`config.mk`:
```
export PLATFORM = ihp-sg13g2
export DESIGN_NAME = spmv_result_writer_flat
export DESIGN_NICKNAME = d
export VERILOG_FILES = /design/src/rtl/spmv_pkg.sv /design/src/rtl/spmv_result_writer_if.sv /design/src/rtl/spmv_lane_serializer.sv /design/src/rtl/spmv_result_writer.sv /design/src/flat_wrapper.sv
export SDC_FILE = /design/constraint.sdc
export NUM_CORES = 1
export LEC_CHECK = 0
export BUFFER_PORTS_ARGS = -buffer_cell sg13g2_buf_2
export CAP_MARGIN = 25
export CORE_MARGIN = 22
export CORE_UTILIZATION = 49
export DETAILED_ROUTE_END_ITERATION = 6
export PLACE_DENSITY = 0.77
export SYNTH_ARGS = -nofsm -noshare
export SYNTH_HDL_FRONTEND = slang
export SYNTH_SLANG_ARGS = --single-unit
export TNS_END_PERCENT = 1
```
`constraint.sdc`:
```
create_clock -name i_clk -period 5.1 [get_ports i_clk]
set_clock_uncertainty 0.1 [all_clocks]
set_input_delay 0.255 -clock i_clk [delete_from_list [all_inputs] [get_ports i_clk]]
set_output_delay 0.255 -clock i_clk [all_outputs]
set_load 0.02 [all_outputs]
```
`src/rtl/spmv_pkg.sv`:
```
// Shared constants and FSM encoding for the SpMV result writer.
// The result line width is derived from the lane count and lane width.
package spmv_pkg;
    localparam int DATA_W     = 16;
    localparam int LANES      = 16;
    localparam int LINE_W     = DATA_W * LANES;
    localparam int LANE_CNT_W = $clog2(LANES);

    typedef enum logic [1:0] {
        IDLE  = 2'd0,
        WAIT  = 2'd1,
        SHIFT = 2'd2,
        DONE  = 2'd3
    } wr_state_e;
endpackage

```
`src/rtl/spmv_result_writer_if.sv`:
```
// Result-line stream in from the SpMV datapath and single-word M10K write port out.
// The writer uses the slave modport; the producer/memory side uses master.
interface spmv_result_writer_if #(
    parameter int ADDR_W = 10
);
    import spmv_pkg::*;

    logic              i_result_valid;
    logic [LINE_W-1:0] i_result;
    logic              o_result_ready;
    logic              o_wr_en;
    logic [ADDR_W-1:0] o_wr_addr;
    logic [DATA_W-1:0] o_wr_data;

    modport slave (
        input  i_result_valid, i_result,
        output o_result_ready, o_wr_en, o_wr_addr, o_wr_data
    );

    modport master (
        output i_result_valid, i_result,
        input  o_result_ready, o_wr_en, o_wr_addr, o_wr_data
    );
endinterface

```
`src/rtl/spmv_lane_serializer.sv`:
```
// Captures one result line and presents it one lane per cycle, lane 0 first.
// o_next_lane is the lane that will be current after this edge, for registered decisions upstream.
module spmv_lane_serializer
    import spmv_pkg::*;
(
    input  logic              i_clk,
    input  logic              i_rst,
    input  logic              i_load,
    input  logic              i_advance,
    input  logic [LINE_W-1:0] i_line,
    output logic [DATA_W-1:0] o_lane,
    output logic [DATA_W-1:0] o_next_lane,
    output logic              o_last
);
    logic [LINE_W-1:0]     shreg_q, shreg_d;
    logic [LANE_CNT_W-1:0] cnt_q, cnt_d;

    always_comb begin
        shreg_d = shreg_q;
        cnt_d   = cnt_q;
        if (i_load) begin
            shreg_d = i_line;
            cnt_d   = '0;
        end else if (i_advance) begin
            shreg_d = {{DATA_W{1'b0}}, shreg_q[LINE_W-1:DATA_W]};
            cnt_d   = cnt_q + 1'b1;
        end
    end

    always_ff @(posedge i_clk or posedge i_rst) begin
        if (i_rst) begin
            shreg_q <= '0;
            cnt_q   <= '0;
        end else begin
            shreg_q <= shreg_d;
            cnt_q   <= cnt_d;
        end
    end

    assign o_lane      = shreg_q[DATA_W-1:0];
    assign o_next_lane = shreg_d[DATA_W-1:0];
    assign o_last      = (cnt_q == LANE_CNT_W'(LANES - 1));
endmodule

```
`src/rtl/spmv_result_writer.sv`:
```
// Serializes 256-bit SpMV result lines into consecutive single-word M10K writes, one job at a time.
// Optional macro SPMV_WR_ZERO_SKIP_EN suppresses write enables for zero-valued lanes.
module spmv_result_writer
    import spmv_pkg::*;
#(
    parameter int          ADDR_W    = 10,
    parameter int unsigned BASE_ADDR = 0
) (
    input  logic       i_clk,
    input  logic       i_rst,
    input  logic       i_start,
    input  logic [7:0] i_num_lines,
    spmv_result_writer_if.slave rif,
    output logic       o_busy,
    output logic       o_done,
    output logic [7:0] o_lines_written
);
`ifdef SPMV_WR_ZERO_SKIP_EN
    localparam bit ZERO_SKIP = 1'b1;
`else
    localparam bit ZERO_SKIP = 1'b0;
`endif

    wr_state_e         state_q, state_d;
    logic [7:0]        num_q, num_d;
    logic [7:0]        line_q, line_d;
    logic [7:0]        lw_q, lw_d;
    logic [ADDR_W-1:0] addr_q, addr_d;
    logic              ready_q, wr_en_q, busy_q, done_q;
    logic              wr_en_d;
    logic              load, advance;
    logic [DATA_W-1:0] lane, next_lane;
    logic              last;

    spmv_lane_serializer u_ser (
        .i_clk       (i_clk),
        .i_rst       (i_rst),
        .i_load      (load),
        .i_advance   (advance),
        .i_line      (rif.i_result),
        .o_lane      (lane),
        .o_next_lane (next_lane),
        .o_last      (last)
    );

    always_comb begin
        state_d = state_q;
        num_d   = num_q;
        line_d  = line_q;
        lw_d    = lw_q;
        addr_d  = addr_q;
        load    = 1'b0;
        advance = 1'b0;
        case (state_q)
            IDLE: begin
                if (i_start) begin
                    num_d   = i_num_lines;
                    line_d  = '0;
                    lw_d    = '0;
                    state_d = (i_num_lines == 8'd0) ? DONE : WAIT;
                end
            end
            WAIT: begin
                if (rif.i_result_valid && ready_q) begin
                    load    = 1'b1;
                    // Line base address; modulo 2^ADDR_W by truncation.
                    addr_d  = ADDR_W'(BASE_ADDR + 32'(line_q) * 32'(LANES));
                    state_d = SHIFT;
                end
            end
            SHIFT: begin
                if (last) begin
                    line_d  = line_q + 8'd1;
                    lw_d    = lw_q + 8'd1;
                    state_d = ((line_q + 8'd1) == num_q) ? DONE : WAIT;
                end else begin
                    advance = 1'b1;
                    addr_d  = addr_q + 1'b1;
                end
            end
            DONE:    state_d = IDLE;
            default: state_d = IDLE;
        endcase
    end

    // Zero lanes still consume their slot so addresses and timing stay fixed.
    always_comb begin
        wr_en_d = (state_d == SHIFT) && !(ZERO_SKIP && (next_lane == '0));
    end

    always_ff @(posedge i_clk or posedge i_rst) begin
        if (i_rst) begin
            state_q <= IDLE;
            num_q   <= '0;
            line_q  <= '0;
            lw_q    <= '0;
            addr_q  <= '0;
            ready_q <= 1'b0;
            wr_en_q <= 1'b0;
            busy_q  <= 1'b0;
            done_q  <= 1'b0;
        end else begin
            state_q <= state_d;
            num_q   <= num_d;
            line_q  <= line_d;
            lw_q    <= lw_d;
            addr_q  <= addr_d;
            ready_q <= (state_d == WAIT);
            wr_en_q <= wr_en_d;
            busy_q  <= (state_d != IDLE);
            done_q  <= (state_d == DONE);
        end
    end

    assign rif.o_result_ready = ready_q;
    assign rif.o_wr_en        = wr_en_q;
    assign rif.o_wr_addr      = addr_q;
    assign rif.o_wr_data      = lane;
    assign o_busy             = busy_q;
    assign o_done             = done_q;
    assign o_lines_written    = lw_q;
endmodule

```
`src/flat_wrapper.sv`:
```
// flat-port wrapper written by rule: the top's interface ports become plain ports
module spmv_result_writer_flat import spmv_pkg::*;
#(
    parameter int          ADDR_W    = 10,
    parameter int unsigned BASE_ADDR = 0
)
  (i_clk, i_rst, i_start, i_num_lines, o_busy, o_done, o_lines_written, rif_i_result_valid, rif_i_result, rif_o_result_ready, rif_o_wr_en, rif_o_wr_addr, rif_o_wr_data);
  spmv_result_writer_if #(.ADDR_W(ADDR_W)) rif_i ();
  input  logic i_clk;
  input  logic i_rst;
  input  logic i_start;
  input  logic [7:0] i_num_lines;
  output logic o_busy;
  output logic o_done;
  output logic [7:0] o_lines_written;
  input wire logic [$bits(rif_i.i_result_valid)-1:0] rif_i_result_valid;
  input wire logic [$bits(rif_i.i_result)-1:0] rif_i_result;
  output wire logic [$bits(rif_i.o_result_ready)-1:0] rif_o_result_ready;
  output wire logic [$bits(rif_i.o_wr_en)-1:0] rif_o_wr_en;
  output wire logic [$bits(rif_i.o_wr_addr)-1:0] rif_o_wr_addr;
  output wire logic [$bits(rif_i.o_wr_data)-1:0] rif_o_wr_data;
  assign rif_i.i_result_valid = rif_i_result_valid;
  assign rif_i.i_result = rif_i_result;
  assign rif_o_result_ready = rif_i.o_result_ready;
  assign rif_o_wr_en = rif_i.o_wr_en;
  assign rif_o_wr_addr = rif_i.o_wr_addr;
  assign rif_o_wr_data = rif_i.o_wr_data;
  spmv_result_writer #(.ADDR_W(ADDR_W), .BASE_ADDR(BASE_ADDR)) u_core (.i_clk(i_clk), .i_rst(i_rst), .i_start(i_start), .i_num_lines(i_num_lines), .rif(rif_i), .o_busy(o_busy), .o_done(o_done), .o_lines_written(o_lines_written));
endmodule
```
# Yosys cells after proc, flatten, opt, wreduce, memory -nomap -nowiden
# Index checks and enable logic that the tools add are counted.
# totals
register_bits	300
wordCells	59
out_inout_bits	38
# op_classes
reduce_logical	10
n_addsub	4
mux	22
n_eq_ne	12
# op_table
cell	count
two-way mux 256 bit	2
one-hot mux 8 bit (2 select lines)	2
two-way mux 8 bit	3
two-way mux 10 bit	2
one-hot mux 10 bit (2 select lines)	1
adder 8 x 1 -> 8 bit (second input constant)	2
adder 10 x 1 -> 10 bit (second input constant)	1
two-way mux 2 bit	5
equality test 2 bit (second input constant)	4
equality test 8 bit	1
logical NOT 8 bit	1
two-way mux 4 bit	2
one-hot mux 2 bit (4 select lines)	1
nonzero test 2 bit	4
AND reduction 3 bit	2
adder 4 x 1 -> 4 bit (second input constant)	1
equality test 2 x 1 -> 1 bit (second input constant)	2
equality test 4 bit (second input constant)	1
two-way mux 1 bit	4
inequality test 2 x 1 -> 1 bit (second input constant)	2
inequality test 2 bit (second input constant)	2
logical NOT 2 bit	1
AND reduction 2 bit	1
logical AND 1 bit	1

# Longest topological paths before layout
# Gate-level depths: netlist of the first run.
# depth
depth_word	6
depth_mapped	10
depth_no_buf	6

# Hierarchy
# From an unflattened synthesis of the first run, not the netlist that was laid out.
# unflattened
hier_cells	1646
hier_area_um2	27970.1
# modules_own_cells
mod	area_each_um2	cells_per_inst	instances
spmv_lane_serializer	24014.9	1413	1
spmv_result_writer	3955.2	233	1

# Worst setup path after synthesis of the first run
# OpenSTA, ideal clock, no wires.
# synth_path
path_type	register -> register
start	register u_core.line_q[0]
end	register u_core.done_q, in the netlist u_core.o_done
setup_time_ns	0.116
slack_ns	3.797
n_path_buf	2
required_time_ns	4.884
period_less_slack_ns	1.303
path_stages_with_launch	9
arrival_ns	1.086
path_cell_list	dfrbpq_1 -> buf_16 -> nand4_1 -> buf_4 -> nor3_2 -> and3_2 -> a221oi_1 -> o21ai_1 -> and2_1
# synth_via
elab_chain_len	6
# synth_rtl
item	line	source
start: declaration	spmv_result_writer.sv:26	logic [7:0] line_q, line_d;
start signal: assignment	spmv_result_writer.sv:105	line_q <= line_d;
adder 8 x 1 -> 8 bit	spmv_result_writer.sv:75	state_d = ((line_q + 8'd1) == num_q) ? DONE : WAIT;
equality test 8 bit	spmv_result_writer.sv:75	
two-way mux 2 bit	spmv_result_writer.sv:75	
two-way mux 2 bit	spmv_result_writer.sv:72	if (last) begin
one-hot mux 2 bit (4 select lines)	spmv_result_writer.sv:54	case (state_q)
named net u_core.state_d[1]	spmv_result_writer.sv:24	wr_state_e state_q, state_d;
equality test 2 bit	spmv_result_writer.sv:111	done_q <= (state_d == DONE);
end signal: assignment	spmv_result_writer.sv:111	
end: declaration	spmv_result_writer.sv:29	logic ready_q, wr_en_q, busy_q, done_q;
# The timed path passes the listed nets, and every way through them passes these cells.
# A chain may end at the register's enable or synchronous reset.

# Worst setup path in the final report of the first run
# layout_path
start	register u_core.state_q[0]
end	register u_core.u_ser.shreg_q[186]
# layout_via
elab_chain_len	3
# layout_rtl
item	line	source
start: declaration	spmv_result_writer.sv:24	
start signal: assignment	spmv_result_writer.sv:103	state_q <= state_d;
equality test 2 x 1 -> 1 bit / equality test 2 bit (equally long branches)	spmv_result_writer.sv:54	
two-way mux 1 bit	spmv_result_writer.sv:54	
two-way mux 256 bit / nonzero test 2 bit (equally long branches)	n/a	
end signal: assignment	spmv_lane_serializer.sv:35	shreg_q <= shreg_d;
end: declaration	spmv_lane_serializer.sv:15	logic [LINE_W-1:0] shreg_q, shreg_d;
# Several ways; a longest one is shown, not always the timed one.

==> impl_metrics.yaml, run 1 <==
placement:
  portBuffers: 305
  hpwl_um: 45880
  dp.cells: 1741
  place.gp.congestion: 0.6016
cells_and_area:
  fin_cells: 1793
  antennaDiodeCount: 0
  mostFrequentLayoutCells: "buf_2, dfrbpq_1, o21ai_1"
  fillCellCount: 2543
  drive_gt1_share_pct: 20.47
  fin_util_pct: 58.96
  syn2layout_area_growth_pct: 19.79
  finalNetCount: 2060
  final_common_cell: "buf_2"
logic_synthesis:
  netlist.area_leader.share_pct: 59.87
  synth_nets: 1647
  synthFlopType: "dfrbpq_1"
  avgSynthCellArea_um2: 17.81
  ys_seq_elements: 300
  ys_warn_count: 1
  ys_types: 34
  synth_top_area_cell: "dfrbpq_1"
  syn_inst: 1379
  ys_seq_area_share_pct: 59.87
  synth_top_cells_by_area: "dfrbpq_1, o21ai_1, a22oi_1"
  synth.cell_area_mm2: 0.02455
setup_path:
  max_stage_delay_ns: 0.37
  crit_top_cell: "buf_1"
  end_kind: "flip-flop"
  path_cells: "nor2b_1 > nor2b_1 > nor2_1 > inv_4 > buf_1 > buf_1 > buf_1 > buf_1 > buf_1 > o21ai_1"
  reg2reg_slack_ns: 2.79
  crit_fanout: 8
  path_buf_inv: 6
  critPathTopFamily: "buffers and inverters"
  cp.arrival_ns: 2.38
  cp_num_cells: 10
  reg2reg_depth: 10
  worst_ep_required_time_ns: 5.18
  startpoint_type: "flip-flop"
  cp_slowest_cell: "nor2b_1"
  crit_type: "flip-flop to flip-flop"
sta:
  slew_violations: 0
  setup_viol_count_final: 0
  finalSetupTns_ns: 0
  finalHoldViolCount: 0
  rsz0062_at_grt: "no"
  fmax_mhz: 433.6
  post-route-min-period_ns: 2.306
  fin_crit_sh_pct: 45.22
  max_slew_margin_pct: 84.82
  drv_fanout: 0
  worstMarginPinSlew_ns: 0.3806
power:
  ir_worst_vdd_v: 0.004230
  p_per_area_mw_per_mm2: 301.5
  power_leakage_uw: 1.481
  total_power_uw: 8869
route:
  via_per_inst: 6.436
  wire_per_inst_um: 31.96
  vias: 11540
  dr.pass1.iters: 5
  drtIter0Drc: 688
  drc: 0
  ant_nets: 0
  routed_wl_um: 57300
global_routing:
  grt_pass1_wl_um: 84690
  grt_pass1_vias: 11830
  grt_use_total_pct: 10.11
  antenna_found_initial: 0
  grt-ovfl-total: 0
  grt_start_max_net_pins: 9
floorplan:
  core-area_mm2: 0.04989
  n_tap_cell: 0
  row_count: 59
  dieHeight_um: 267.9
  dieArea_mm2: 0.07175
  die_x_um: 267.9
  pin_count: 306
  initial_core_util_pct: 49.22
clock_tree:
  cts_setup_buffers: 0
  clkTransAtPathRegs_ns: 0.03
  cts_root_buf: "buf_8"
  cts_buffers: 47
  htree_levels: 3
  worstSkewPairLatency_ns: 0.30
  cts.sinks: 300
  cts.path.max_buffers: 3
  cts_tree: "done"
run:
  maxCapViolCount: 0
min_path:
  hold_depth: 3
  min_path_type: "input pin to flip-flop"
run_status:
  status: "complete, no violations"
[cells in the mapped netlist, types with 4 or more instances]
| library cell | number |
|---|---|
| nand2b_1 | 7 |
| o21ai_1 | 279 |
| inv_1 | 242 |
| and2_1 | 5 |
| mux2_1 | 36 |
| nand2_1 | 49 |
| a21oi_1 | 18 |
| nor3_1 | 4 |
| xnor2_1 | 9 |
| dfrbpq_1 | 300 |
| buf_8 | 4 |
| buf_1 | 83 |
| buf_4 | 22 |
| xor2_1 | 9 |
| buf_16 | 4 |
| nand3_1 | 26 |
| a21o_1 | 5 |
| nand4_1 | 4 |
| buf_2 | 10 |
| a22oi_1 | 215 |
| nor2b_1 | 4 |
| nor2_1 | 23 |
| nor4_1 | 4 |
[repair_timing]
item                                   4_1_cts  5_1_grt
hold buffers                                 0        2
gates resized for setup                      0        0
endpoints found under the hold margin        0        2
[state kept, by name, summed over array words and instances, names as in the netlist]
name                       count
u_core.u_ser.shreg_q         256
u_core.rif.o_wr_addr          10
u_core.line_q                  8
u_core.num_q                   8
u_core.o_lines_written         8
u_core.u_ser.cnt_q             4
u_core.state_q                 2
u_core.o_busy                  1
u_core.o_done                  1
u_core.rif.o_result_ready      1
u_core.rif.o_wr_en             1
[layout make-up]
| type | count | area [µm²] | area share, % |
|---|---|---|---|
| multi-input cells | 711 | 7227 | 24.57 |
| repair buffers | 487 | 4108 | 13.97 |
| flip-flops and latches | 300 | 14700 | 49.97 |
| clock inverters | 1 | 10.89 | 0.03701 |
| inverters | 245 | 1344 | 4.571 |
| clock buffers | 49 | 2027 | 6.890 |
[report_power, final]
part	switching [µW]	internal, µW
combinational	1110	764
clock	674	1270
sequential	379	4670
total	2170	6700
[metal layers]
metal,track usage (%),up-vias,routed length [µm]
Metal1,-,5776,-
Metal2,25.05,5449,29380
Metal3,16.02,314,25710
Metal4,0.3369,0,2210
Metal5,0,-,0
[per-stage QoR]
stage	instance area (µm²)	hold slack (ns)	worst slack, ns
finish	29410	0.02726	2.794
floorplan	24560	0.1655	1.981
global placement	27340	0.1761	2.925
detailed placement	27340	0.1778	2.846
CTS	29380	0.002468	2.809
global route	29410	0.001588	2.607
[worst reg2reg max path, stage delays in order (launching register included)]
cell and delay (ns):
dfrbpq_1 0.20, nor2b_1 0.16, nor2b_1 0.37, nor2_1 0.18, inv_4 0.09, buf_1 0.19
buf_1 0.21, buf_1 0.22, buf_1 0.19, buf_1 0.19, o21ai_1 0.09
[kinds of logic (layout without fill, tap and decap cells)]
logic type             after synthesis  after routing  synth area share, %
AND/OR/NAND/NOR                    138            138                4.827
multiplexers                        36             36                2.661
buffers and inverters              368            782                10.72
AO/OA/AOI/OAI                      519            519                20.86
XOR/XNOR                            18             18                1.064
flip-flops                         300            300                59.87
[worst paths after layout]
kind / from / to
setup / recovery: u_core.state_q[0] / u_core.u_ser.shreg_q[186]
hold / removal: rif_i_result[246] / u_core.u_ser.shreg_q[246]
setup reg to reg: u_core.state_q[0] / u_core.u_ser.shreg_q[186]
hold reg to reg: u_core.u_ser.shreg_q[37] / u_core.u_ser.shreg_q[37]
max in group asynchronous: i_rst / u_core.u_ser.shreg_q[99]
min in group asynchronous: i_rst / u_core.u_ser.shreg_q[245]
Power figures use the tool's default switching activity.
==> run 2, diff against run 1 <==
--- a/config.mk
+++ b/config.mk
@@ -10,7 +10,7 @@
 export CORE_MARGIN = 22
 export CORE_UTILIZATION = 49
 export DETAILED_ROUTE_END_ITERATION = 6
-export PLACE_DENSITY = 0.77
+export PLACE_DENSITY = 0.74
 export SYNTH_ARGS = -nofsm -noshare
 export SYNTH_HDL_FRONTEND = slang
 export SYNTH_SLANG_ARGS = --single-unit
==> constraint.sdc (replaced) <==
create_clock -name i_clk -period 2.31 [get_ports i_clk]
set_clock_uncertainty 0.1 [all_clocks]
set_input_delay 0.1155 -clock i_clk [delete_from_list [all_inputs] [get_ports i_clk]]
set_output_delay 0.1155 -clock i_clk [all_outputs]
set_load 0.02 [all_outputs]
==> impl_metrics.yaml, run 2 (synthesis results as in run 1) <==
route:
  dr.pass1.iters: 5
  routed_wl_um: 70970
  vias: 13650
  drtIter0Drc: 1158
  wire_per_inst_um: 34.30
  metal4WireLength_um: 6916
  drc: 0
  wl_metal2_um: 36550
  metal3_length_um: 27460
  ant_nets: 0
  via_per_inst: 6.596
power:
  pwr-share-clk_pct: 21.4
  p_sw_share_pct: 25.36
  power_frac_comb_pct: 23.1
  power.switching_uw: 5120
  pwr-share-seq_pct: 55.6
  power_leakage_uw: 1.335
  p_per_area_mw_per_mm2: 596.7
  ir_worst_vdd_v: 0.01005
  total_power_uw: 20190
  internal-power_uw: 15070
global_routing:
  grt_pass1_wl_um: 103400
  grt-ovfl-total: 0
  grt_use_total_pct: 12.59
  antenna_found_initial: 0
  grt_pass1_vias: 13360
  grt_start_max_net_pins: 9
run_status:
  status: "complete, no violations"
floorplan:
  n_tap_cell: 0
  core-area_mm2: 0.04989
  row_count: 59
  dieArea_mm2: 0.07175
  dieHeight_um: 267.9
  initial_core_util_pct: 49.22
  pin_count: 306
  die_x_um: 267.9
cells_and_area:
  fin_cells: 2069
  largest_reg_flops: 256
  drive_gt1_share_pct: 18.12
  finalNetCount: 2336
  fin_util_pct: 67.82
  final_common_cell: "buf_2"
  antennaDiodeCount: 0
  syn2layout_area_growth_pct: 37.78
  fillCellCount: 2088
  regMostFlops: "u_core.u_ser.shreg_q"
  mostFrequentLayoutCells: "buf_2, dfrbpq_1, o21ai_1"
sta:
  drv_fanout: 0
  whs_ns: 0.04040
  slew_violations: 0
  fin_crit_sh_pct: 91.41
  fmax_mhz: 473.6
  finalSetupTns_ns: 0
  max_slew_margin_pct: 87.87
  worstMarginPinSlew_ns: 0.3042
  finalHoldViolCount: 0
  post-route-min-period_ns: 2.112
  rsz0062_at_grt: "no"
  setup_viol_count_final: 0
min_path:
  min_path_type: "input pin to flip-flop"
  hold_depth: 4
clock_tree:
  cts.sinks: 300
  cts_root_buf: "buf_8"
  clkTransAtPathRegs_ns: 0.03
  worstSkewPairLatency_ns: 0.31
  cts_setup_buffers: 0
  cts_tree: "done"
  cts.path.max_buffers: 3
  cts_buffers: 47
  htree_levels: 3
setup_path:
  reg2reg_depth: 8
  reg2reg_slack_ns: 0.20
  path_cells: "nor2b_1 > nor2b_1 > buf_1 > buf_1 > buf_1 > buf_1 > a22oi_1 > o21ai_1"
  worst_ep_required_time_ns: 2.35
  critPathTopFamily: "buffers and inverters"
  max_stage_delay_ns: 0.31
  crit_fanout: 8
  cp.arrival_ns: 2.15
  startpoint_type: "flip-flop"
  crit_type: "flip-flop to flip-flop"
  cp_slowest_cell: "nor2b_1"
  path_buf_inv: 4
  end_kind: "flip-flop"
  crit_top_cell: "buf_1"
  cp_num_cells: 8
placement:
  hpwl_um: 46560
  dp.cells: 1755
  portBuffers: 305
  place.gp.congestion: 0.5954
run:
  maxCapViolCount: 0
==> run 2: cell types whose count changed in the layout (fill, tap and decap cells not counted), sizes merged <==
cell	change
dlygate4sd3	+262
buf	+14
==> run 2: path summary, 6_finish.rpt <==
check                                       endpoint                      start
hold reg to reg            u_core.u_ser.shreg_q[240]  u_core.u_ser.shreg_q[240]
setup reg to reg           u_core.u_ser.shreg_q[159]          u_core.state_q[0]
hold / removal             u_core.o_lines_written[2]                    i_start
setup / recovery           u_core.u_ser.shreg_q[159]          u_core.state_q[0]
max in group asynchronous  u_core.u_ser.shreg_q[130]                      i_rst
min in group asynchronous  u_core.u_ser.shreg_q[150]                      i_rst
==> run 2: final cells by class <==
| class | count | area [µm²] | area share (%) |
|---|---|---|---|
| clock buffer | 49 | 2027 | 5.991 |
| clock inverter | 1 | 10.89 | 0.03218 |
| sequential | 300 | 14700 | 43.44 |
| timing repair buffer | 763 | 8522 | 25.19 |
| multi-input combinational | 711 | 7227 | 21.36 |
| inverter | 245 | 1348 | 3.985 |
==> run 2: timing repair <==
| item | in CTS | in global routing |
|---|---|---|
| gates resized for setup | 0 | 0 |
| endpoints found under the hold margin | 264 | 0 |
| hold buffers | 264 | 0 |
==> run 2: metrics by stage <==
stage,instance area [µm²],setup WS (ns)
2_1_floorplan,24560,0.5780
3_3_place_gp,27480,0.4989
3_5_place_dp,27480,0.4075
4_1_cts,33830,0.3968
5_1_grt,33830,0.08677
6_report,33830,0.1983
==> run 2: worst reg2reg max path: cells and delay by family, from the launching register on <==
family | cells | stage delay, ns
AOI/OAI and AO/OA | 2 | 0.28
DFF | 1 | 0.20
buffers and inverters | 4 | 0.92
and+or+nand+nor | 2 | 0.47
==> run 2: metal layers <==
metal   up-vias  global-route usage [%]  part of all wire [%]
Metal1     6351                       -                     -
Metal2     6422                   33.54                    52
Metal3      864                   16.92                    39
Metal4       10                   2.004                   9.7
Metal5        -                       0                 0.056
==> run 2: power groups by stage <==
stage	Combinational (µW)	Clock (µW)	Sequential, µW
global route	5110	4500	11400
floorplan	3030	0	10900
global placement	4010	0	11200
CTS	4450	4290	11200
finish	4660	4320	11200
detailed placement	4120	0	11200
==> run 3, diff against run 2 <==
--- a/config.mk
+++ b/config.mk
@@ -5,9 +5,8 @@
 export SDC_FILE = /design/constraint.sdc
 export NUM_CORES = 1
 export LEC_CHECK = 0
-export BUFFER_PORTS_ARGS = -buffer_cell sg13g2_buf_2
+export BUFFER_PORTS_ARGS = -buffer_cell sg13g2_buf_1
 export CAP_MARGIN = 25
-export CORE_MARGIN = 22
 export CORE_UTILIZATION = 49
 export DETAILED_ROUTE_END_ITERATION = 6
 export PLACE_DENSITY = 0.74
==> impl_metrics.yaml, run 3 (synthesis results as in run 1) <==
run_status:
  status: "complete, no violations"
clock_tree:
  cts.sinks: 300
  cts_tree: "done"
  cts_buffers: 47
  worstSkewPairLatency_ns: 0.31
  cts_root_buf: "buf_8"
  clkTransAtPathRegs_ns: 0.03
  cts.path.max_buffers: 3
  htree_levels: 3
  post_cts_resized: 0
global_routing:
  grt_pass1_wl_um: 101600
  grt_start_max_net_pins: 9
  grt-ovfl-total: 0
  grt_pass1_vias: 13600
  antenna_found_initial: 0
  grt_use_total_pct: 13.26
route:
  routed_wl_um: 69020
  wl_metal2_um: 34660
  dr.pass1.iters: 5
  ant_nets: 0
  vias: 13590
  metal4WireLength_um: 7054
  metal3_length_um: 27270
  via_per_inst: 6.588
  wire_per_inst_um: 33.47
  drtIter0Drc: 1176
  drc: 0
sta:
  finalHoldViolCount: 0
  worstMarginPinSlew_ns: 0.4403
  fin_crit_sh_pct: 84.59
  setup_viol_count_final: 0
  finalSetupTns_ns: 0
  max_slew_margin_pct: 82.44
  fmax_mhz: 511.8
  rsz0062_at_grt: "no"
  slew_violations: 0
  drv_fanout: 0
  post-route-min-period_ns: 1.954
floorplan:
  n_tap_cell: 0
  pin_count: 306
  row_count: 58
  initial_core_util_pct: 50.18
  dieArea_mm2: 0.06701
  die_x_um: 258.9
  dieHeight_um: 258.9
  core-area_mm2: 0.04893
cells_and_area:
  antennaDiodeCount: 0
  drive_gt1_share_pct: 3.637
  final_common_cell: "buf_1"
  seq_area_mm2: 0.01470
  final_area_mm2: 0.03325
  syn2layout_area_growth_pct: 35.42
  regMostFlops: "u_core.u_ser.shreg_q"
  fillCellCount: 2061
  largest_reg_flops: 256
  multi_input_area_mm2: 0.007227
  finalNetCount: 2329
  fin_util_pct: 67.95
  mostFrequentLayoutCells: "buf_1, dfrbpq_1, o21ai_1"
setup_path:
  worst_ep_required_time_ns: 2.38
  cp.arrival_ns: 2.03
  crit_fanout: 8
  end_kind: "flip-flop"
  startpoint_type: "flip-flop"
  crit_type: "flip-flop to flip-flop"
power:
  pwr-share-clk_pct: 21.6
  power_frac_comb_pct: 22.5
  pwr-share-seq_pct: 56.0
  p_per_area_mw_per_mm2: 602.4
  ir_worst_vdd_v: 0.007361
  p_sw_share_pct: 25.29
  power_leakage_uw: 1.290
  power.switching_uw: 5065
  internal-power_uw: 14960
min_path:
  min_path_type: "input pin to flip-flop"
placement:
  portBuffers: 305
  place.gp.congestion: 0.5863
  hpwl_um: 44880
  placed_area_mm2: 0.02692
run:
  maxCapViolCount: 0
-- run 3: cell types whose count changed in the layout (fill, tap and decap cells not counted) --
cell and delta:
buf_1 +294, buf_4 -1, dlygate4sd3_1 -1, buf_2 -301
buf_8 +2
-- run 3: layer usage --
layer | GRT usage, % | share of wire, % | vias to the layer above
Metal5 | 0 | 0.049 | -
Metal4 | 2.767 | 10 | 16
Metal3 | 18.21 | 40 | 826
Metal2 | 33.96 | 50 | 6422
Metal1 | - | - | 6321
-- run 3: worst paths after layout --
check / end / startpoint / slack, ns / cells after the start
worst min register to register: u_core.u_ser.shreg_q[240] / u_core.u_ser.shreg_q[240] / 0.19 / 2
worst max register to register: u_core.u_ser.shreg_q[181] / u_core.state_q[1] / 0.36 / 8
max in group asynchronous: u_core.u_ser.shreg_q[115] / i_rst / 1.32 / 6
worst max-delay path: u_core.u_ser.shreg_q[181] / u_core.state_q[1] / 0.36 / 8
worst min-delay path: u_core.u_ser.shreg_q[62] / rif_i_result[62] / 0.05 / 3
min in group asynchronous: u_core.u_ser.shreg_q[219] / i_rst / 0.07 / 3
-- run 3: what timing repair did --
item / CTS / global route
setup buffers: 0 / 0
endpoints found under the hold margin: 263 / 0
hold buffers: 263 / 0
setup endpoints to repair: 0 / 0
-- run 3: through the flow --
step	instances	power (µW)	worst slack (ns)	hold WS (ns)
after CTS	2062	19780	0.4268	0.01623
after detailed placement	1749	15200	0.4470	0.1802
after floorplan	1379	13960	0.5780	0.1258
after global placement	1749	15020	0.5588	0.1771
after global routing	2062	20820	0.2153	0.04951
final	2062	20030	0.3560	0.05038
-- run 3: final cells by class --
type / instances / area share (%)
Multi-Input combinational cell: 711 / 21.73
Inverter: 245 / 4.054
Sequential cell: 300 / 44.20
Clock inverter: 1 / 0.03274
Clock buffer: 49 / 6.095
Timing Repair Buffer: 756 / 23.88
-- run 3: power by group through the flow --
stage	clock network, µW	logic [µW]	registers, µW
2_1_floorplan	0	3030	10900
3_3_place_gp	0	3870	11200
3_5_place_dp	0	4000	11200
4_1_cts	4310	4320	11200
5_1_grt	4500	4970	11300
6_report	4320	4500	11200
-- run 3: worst max-delay path, cell delays in order, from the launching register on --
cell and delay, ns:
dfrbpq_1 0.20, nor2b_1 0.21, and2_1 0.26, buf_1 0.21, buf_1 0.23, buf_2 0.19
buf_1 0.22, a22oi_1 0.15, o21ai_1 0.06
